`config.mk`:
```
export PLATFORM = ihp-sg13g2
export DESIGN_NAME = instr_sequencer
export DESIGN_NICKNAME = d
export VERILOG_FILES = /design/src/rtl/instr_sequencer_pkg.sv /design/src/rtl/instr_field_decode.sv /design/src/rtl/instr_sequencer.sv
export SDC_FILE = /design/constraint.sdc
export NUM_CORES = 1
export LEC_CHECK = 0
export ABC_AREA = 0
export BUFFER_PORTS_ARGS = -buffer_cell sg13g2_buf_2
export CORE_MARGIN = 35
export CORE_UTILIZATION = 35
export DETAILED_ROUTE_END_ITERATION = 6
export HOLD_SLACK_MARGIN = 0.1
export MAX_ROUTING_LAYER = Metal4
export PLACE_DENSITY = 0.68
export SLEW_MARGIN = 20
export SYNTH_ARGS = -nofsm -noshare
export SYNTH_HDL_FRONTEND = slang
export SYNTH_SLANG_ARGS = --single-unit
export TNS_END_PERCENT = 1
```
`constraint.sdc`:
```
create_clock -name clk -period 1.3 [get_ports clk]
set_input_delay 0.195 -clock clk [delete_from_list [all_inputs] [get_ports clk]]
set_output_delay 0.195 -clock clk [all_outputs]
set_load 0.005 [all_outputs]
```
`src/rtl/instr_sequencer_pkg.sv`:
```
// Shared constants for the instruction sequencer: ALU op codes, FSM states,
// instruction field positions and the legal-opcode check.
package instr_sequencer_pkg;

  localparam logic [6:0] OP_ADD = 7'h01;
  localparam logic [6:0] OP_SUB = 7'h02;
  localparam logic [6:0] OP_AND = 7'h03;
  localparam logic [6:0] OP_OR  = 7'h04;
  localparam logic [6:0] OP_XOR = 7'h05;
  localparam logic [6:0] OP_SLT = 7'h06;
  localparam logic [6:0] OP_SLL = 7'h07;
  localparam logic [6:0] OP_SRL = 7'h08;

  typedef enum logic [1:0] {
    ST_IDLE   = 2'd0,
    ST_DECODE = 2'd1,
    ST_EXEC   = 2'd2,
    ST_WB     = 2'd3
  } state_t;

  localparam int unsigned OPC_MSB = 31;
  localparam int unsigned OPC_LSB = 25;
  localparam int unsigned RD_MSB  = 24;
  localparam int unsigned RD_LSB  = 20;
  localparam int unsigned RS1_MSB = 19;
  localparam int unsigned RS1_LSB = 15;
  localparam int unsigned IBIT    = 14;
  localparam int unsigned RS2_MSB = 13;
  localparam int unsigned RS2_LSB = 9;
  localparam int unsigned IMM_MSB = 13;

  function automatic logic is_legal_op(input logic [6:0] opc);
    logic legal;
    case (opc)
      OP_ADD, OP_SUB, OP_AND, OP_OR,
      OP_XOR, OP_SLT, OP_SLL, OP_SRL: legal = 1'b1;
      default:                        legal = 1'b0;
    endcase
    return legal;
  endfunction

endpackage

```
`src/rtl/instr_field_decode.sv`:
```
// Combinational field decode of one 32-bit instruction word into DataPath
// controls plus a legal-opcode flag.
module instr_field_decode
  import instr_sequencer_pkg::*;
(
  input  logic [31:0] i_instr,
  output logic [6:0]  o_op,
  output logic [4:0]  o_addr_a,
  output logic [4:0]  o_addr_b,
  output logic [4:0]  o_addr_d,
  output logic [31:0] o_immed,
  output logic        o_y_sel,
  output logic        o_legal
);

  logic w_ibit;

  assign w_ibit = i_instr[IBIT];

  always_comb begin
    o_op     = i_instr[OPC_MSB:OPC_LSB];
    o_addr_d = i_instr[RD_MSB:RD_LSB];
    o_addr_a = i_instr[RS1_MSB:RS1_LSB];
    o_legal  = is_legal_op(i_instr[OPC_MSB:OPC_LSB]);
    o_y_sel  = w_ibit;
    o_addr_b = '0;
    o_immed  = '0;
    if (w_ibit) begin
      o_immed = {{(31 - IMM_MSB){i_instr[IMM_MSB]}}, i_instr[IMM_MSB:0]};
    end else begin
      o_addr_b = i_instr[RS2_MSB:RS2_LSB];
    end
  end

endmodule

```
`src/rtl/instr_sequencer.sv`:
```
// Multi-cycle instruction sequencer: accepts a word in IDLE or WB, then steps
// DECODE -> EXEC -> WB, pulsing write (or illegal) in WB.
module instr_sequencer
  import instr_sequencer_pkg::*;
#(
  parameter int unsigned CNT_W = 16
) (
  input  logic             clk,
  input  logic             reset,
  input  logic             instr_valid,
  input  logic [31:0]      instr,
  output logic             instr_ready,
  output logic [6:0]       op,
  output logic [4:0]       addr_a,
  output logic [4:0]       addr_b,
  output logic [4:0]       addr_d,
  output logic [31:0]      immed,
  output logic             y_sel,
  output logic             write,
  output logic             illegal,
  output logic [CNT_W-1:0] retired
);

  state_t r_state;
  state_t w_next;
  logic   w_accept;

  logic [6:0]       w_op;
  logic [4:0]       w_addr_a;
  logic [4:0]       w_addr_b;
  logic [4:0]       w_addr_d;
  logic [31:0]      w_immed;
  logic             w_y_sel;
  logic             w_legal;

  logic [6:0]       r_op;
  logic [4:0]       r_addr_a;
  logic [4:0]       r_addr_b;
  logic [4:0]       r_addr_d;
  logic [31:0]      r_immed;
  logic             r_y_sel;
  logic             r_legal;
  logic             r_write;
  logic             r_illegal;
  logic [CNT_W-1:0] r_retired;

  instr_field_decode u_decode (
    .i_instr  (instr),
    .o_op     (w_op),
    .o_addr_a (w_addr_a),
    .o_addr_b (w_addr_b),
    .o_addr_d (w_addr_d),
    .o_immed  (w_immed),
    .o_y_sel  (w_y_sel),
    .o_legal  (w_legal)
  );

  always_ff @(posedge clk or negedge reset) begin
    if (!reset) r_state <= ST_IDLE;
    else        r_state <= w_next;
  end

  // Ready depends on state alone; instr_valid only steers the next state.
  always_comb begin
    w_next      = r_state;
    instr_ready = 1'b0;
    case (r_state)
      ST_IDLE: begin
        instr_ready = 1'b1;
        if (instr_valid) w_next = ST_DECODE;
      end
      ST_DECODE: w_next = ST_EXEC;
      ST_EXEC:   w_next = ST_WB;
      ST_WB: begin
        instr_ready = 1'b1;
        w_next      = instr_valid ? ST_DECODE : ST_IDLE;
      end
      default: w_next = ST_IDLE;
    endcase
    w_accept = instr_ready & instr_valid;
  end

  // write/illegal are registered on the EXEC->WB edge so they occupy exactly
  // the WB cycle; retire uses the outgoing r_legal even when WB reloads fields.
  always_ff @(posedge clk or negedge reset) begin
    if (!reset) begin
      r_op      <= '0;
      r_addr_a  <= '0;
      r_addr_b  <= '0;
      r_addr_d  <= '0;
      r_immed   <= '0;
      r_y_sel   <= 1'b0;
      r_legal   <= 1'b0;
      r_write   <= 1'b0;
      r_illegal <= 1'b0;
      r_retired <= '0;
    end else begin
      if (w_accept) begin
        r_op     <= w_op;
        r_addr_a <= w_addr_a;
        r_addr_b <= w_addr_b;
        r_addr_d <= w_addr_d;
        r_immed  <= w_immed;
        r_y_sel  <= w_y_sel;
        r_legal  <= w_legal;
      end
      r_write   <= (r_state == ST_EXEC) &&  r_legal;
      r_illegal <= (r_state == ST_EXEC) && !r_legal;
      if ((r_state == ST_WB) && r_legal) r_retired <= r_retired + CNT_W'(1);
    end
  end

  assign op      = r_op;
  assign addr_a  = r_addr_a;
  assign addr_b  = r_addr_b;
  assign addr_d  = r_addr_d;
  assign immed   = r_immed;
  assign y_sel   = r_y_sel;
  assign write   = r_write;
  assign illegal = r_illegal;
  assign retired = r_retired;

endmodule

```
==> flow_metrics.py <==
metrics = {
    "sta": {
        "rsz0062_at_grt": "false",
        "fmax_mhz": 870.1,
        "setup_viol": 0,
        "fin_crit_sh": 0.8841,
        "min_period_ns": 1.149,
        "fin_skew_ns": 0.002331,
        "drv_fanout": 1,
        "drv_slew": 0,
        "worstMarginPinSlew_ns": 0.2705,
        "hold_viol": 0,
        "slew_headroom": 0.8921,
        "fin_setup_tns_ns": 0,
    },
    "power_and_ir_drop": {
        "leakage_nw": 391.0,
        "power_density_nw_per_um2": 1005,
        "irDropWorstVdd_uv": 12590,
    },
    "global_routing": {
        "track_usage": 0.06390,
        "antenna_found_initial": 0,
        "gr-total-overflow": 0,
        "grt_pass1_vias": 2081,
        "grt_max_degree": 17,
        "grt_pass1_wl_mm": 16.44,
    },
    "hold_path": {
        "hold_class": "flip-flop to flip-flop",
        "hold_start": "retired[15]",
    },
    "finish": {
        "area_growth_pct": 45.34,
        "instances_no_fill": 380,
        "diodes": 0,
        "layout-drive-gt1-share": 0.3553,
        "nNetsFinal": 411,
        "fillers": 639,
    },
    "synth": {
        "yosysTopAreaCellShare": 0.6431,
        "synth_ff_type": "dfrbpq_1",
        "ys_seq_area_frac": 0.6431,
        "yosysMostFrequentCell": "dfrbpq_1",
        "ys_types": 21,
        "ys_top_cells_by_count": "dfrbpq_1 (58), nand2_1 (38), buf_1 (21), o21ai_1 (20), mux2_1 (19)",
        "yosys-top-cells-area": "dfrbpq_1 (64%), mux2_1 (7.8%), nand2_1 (6.2%)",
        "synth_area_um2": 4418,
        "synth_seq_cells": 58,
        "synthCells": 212,
        "yosys_warnings": 1,
        "syn-num-nets": 247,
        "synth.largest_area_cell": "dfrbpq_1",
        "syn_avg_cell_area_um2": 20.84,
    },
    "drt": {
        "metal4_length_um": 158,
        "vias_per_cell": 5.184,
        "metal2Wirelength_mm": 6.274,
        "post_drt_wl_per_cell_um": 29.80,
        "num_vias": 1970,
        "ant_nets": 0,
        "wirelength_mm": 11.33,
        "routed.top_layer": "Metal4",
        "route.detailed.drc": 0,
        "drtIter0Drc": 55,
        "firstDrtPassIters": 4,
        "wl_metal3_mm": 4.892,
    },
    "critical_path": {
        "r2r-start": "r_state[0]",
        "critical_path_class": "flip-flop to flip-flop",
        "cp_max_fo": 8,
        "cp-startpoint": "r_state[0]",
        "setup.worst_path.start_class": "flip-flop",
        "crit_path_end_kind": "flip-flop",
        "cp.arrival_ns": 1.34,
        "critPathRequiredTime_ns": 1.49,
    },
    "floorplan": {
        "tap_cells": 0,
        "num_rows": 28,
        "die_w_um": 182.4,
        "initial_core_util": 0.3732,
        "die_h_um": 182.4,
        "core-area_um2": 11840,
        "ios": 109,
        "fp.dieArea_um2": 33250,
    },
    "cts": {
        "insertion_delay_ns": 0.32,
        "clk_pin_slew_ns": 0.03,
        "clockBufferDepth": 2,
        "cts-root-buf": "buf_4",
        "htreeDepth": 4,
        "cts_tree": "done",
        "numCtsBuffers": 17,
        "clkSinkCount": 58,
    },
    "run_status": {
        "violations": "max-fanout violations",
        "run_status": "finished with violations",
    },
    "place": {
        "dpl.hpwl_mm": 9.086,
        "place_congestion": 0.6693,
        "io_buffers": 108,
        "dpl.cell_count": 323,
    },
    "job": {
        "cap_violations": 0,
    },
}
[path summary, 6_finish.rpt]
path,end,slack (ns),cells after the start
setup reg to reg,immed[6],0.15,6
setup / recovery,immed[6],0.15,6
min in group asynchronous,op[0],0.45,2
hold reg to reg,retired[15],0.28,1
max in group asynchronous,immed[8],0.40,4
hold / removal,retired[15],0.28,1
[area by class of cell]
| type | instances | area, um^2 | share of cell area |
|---|---|---|---|
| Clock buffer | 17 | 391.9 | 0.06103 |
| Clock inverter | 6 | 32.66 | 0.005086 |
| Inverter | 4 | 21.77 | 0.003391 |
| Multi-Input combinational cell | 124 | 1357 | 0.2114 |
| Sequential cell | 58 | 2841 | 0.4425 |
| Timing Repair Buffer | 171 | 1776 | 0.2766 |
[per-stage QoR]
| step | hold WS [ns] | power [mW] | util | setup slack, ns | cell area (um^2) |
|---|---|---|---|---|---|
| 2_1_floorplan | 0.2681 | 4.153 | - | 0.2810 | 4418 |
| 3_5_place_dp | 0.2715 | 5.029 | 0.4597 | 0.1294 | 5441 |
| 4_1_cts | 0.2808 | 6.559 | 0.5425 | 0.1084 | 6421 |
| 6_report | 0.2762 | 6.450 | 0.5425 | 0.1507 | 6421 |
| 5_1_grt | 0.2904 | 6.817 | 0.5425 | 0.01379 | 6421 |
| 3_3_place_gp | 0.2706 | 4.996 | 0.4597 | 0.1621 | 5441 |
[per-layer routing]
layer / track usage / vias to the layer above
Metal4: 0 / 0
Metal5: - / -
Metal1: - / 1070
Metal2: 0.1154 / 884
Metal3: 0.07376 / 16
[placed cells by master, fill, tap and decap left out, types with 2 or more instances in the layout]
cell and n:
buf_1 21, buf_2 113, nand2_1 38, dfrbpq_1 58, and3_1 2, mux2_1 19
xnor2_1 12, nor3_1 3, buf_4 4, nand4_1 6, dlygate4sd3_1 34, nor2_1 2
o21ai_1 20, xor2_1 6, nand2b_1 6, buf_8 16, nand3_1 4, inv_1 10
[report_power, final]
part	internal [mW]	switching (mW)	total [mW]
Clock	0.938	0.501	1.44
Combinational	0.901	0.700	1.60
Sequential	3.21	0.201	3.41
[repair_timing]
item,in CTS,in global routing
resized for setup,0,0
setup buffers,0,0
hold endpoints to repair,40,0
endpoints found under the setup margin,0,1
hold buffers,34,0
[registers in the layout (all words and copies together), names as in the netlist]
signal	count
retired	16
y_sel	1
immed	14
illegal	1
r_state	2
write	1
addr_d	5
r_legal	1
op	7
addr_a	5
addr_b	5
[logic make-up (layout without fill, tap and decap cells)]
group	Yosys count	in the layout	share of synthesized area
buf+inv	30	198	0.04969
mux	19	19	0.07803
xor+xnor	18	18	0.05914
flops	58	58	0.6431
simple gates	67	67	0.1290
compound gates	20	20	0.04107
[worst max-delay path: stages, from the launching register on]
cell and delay [ns]:
dfrbpq_1 0.24, xnor2_1 0.15, nand2_1 0.18, buf_4 0.14, buf_4 0.10, buf_1 0.10, o21ai_1 0.11
Power figures use the tool's default switching activity.
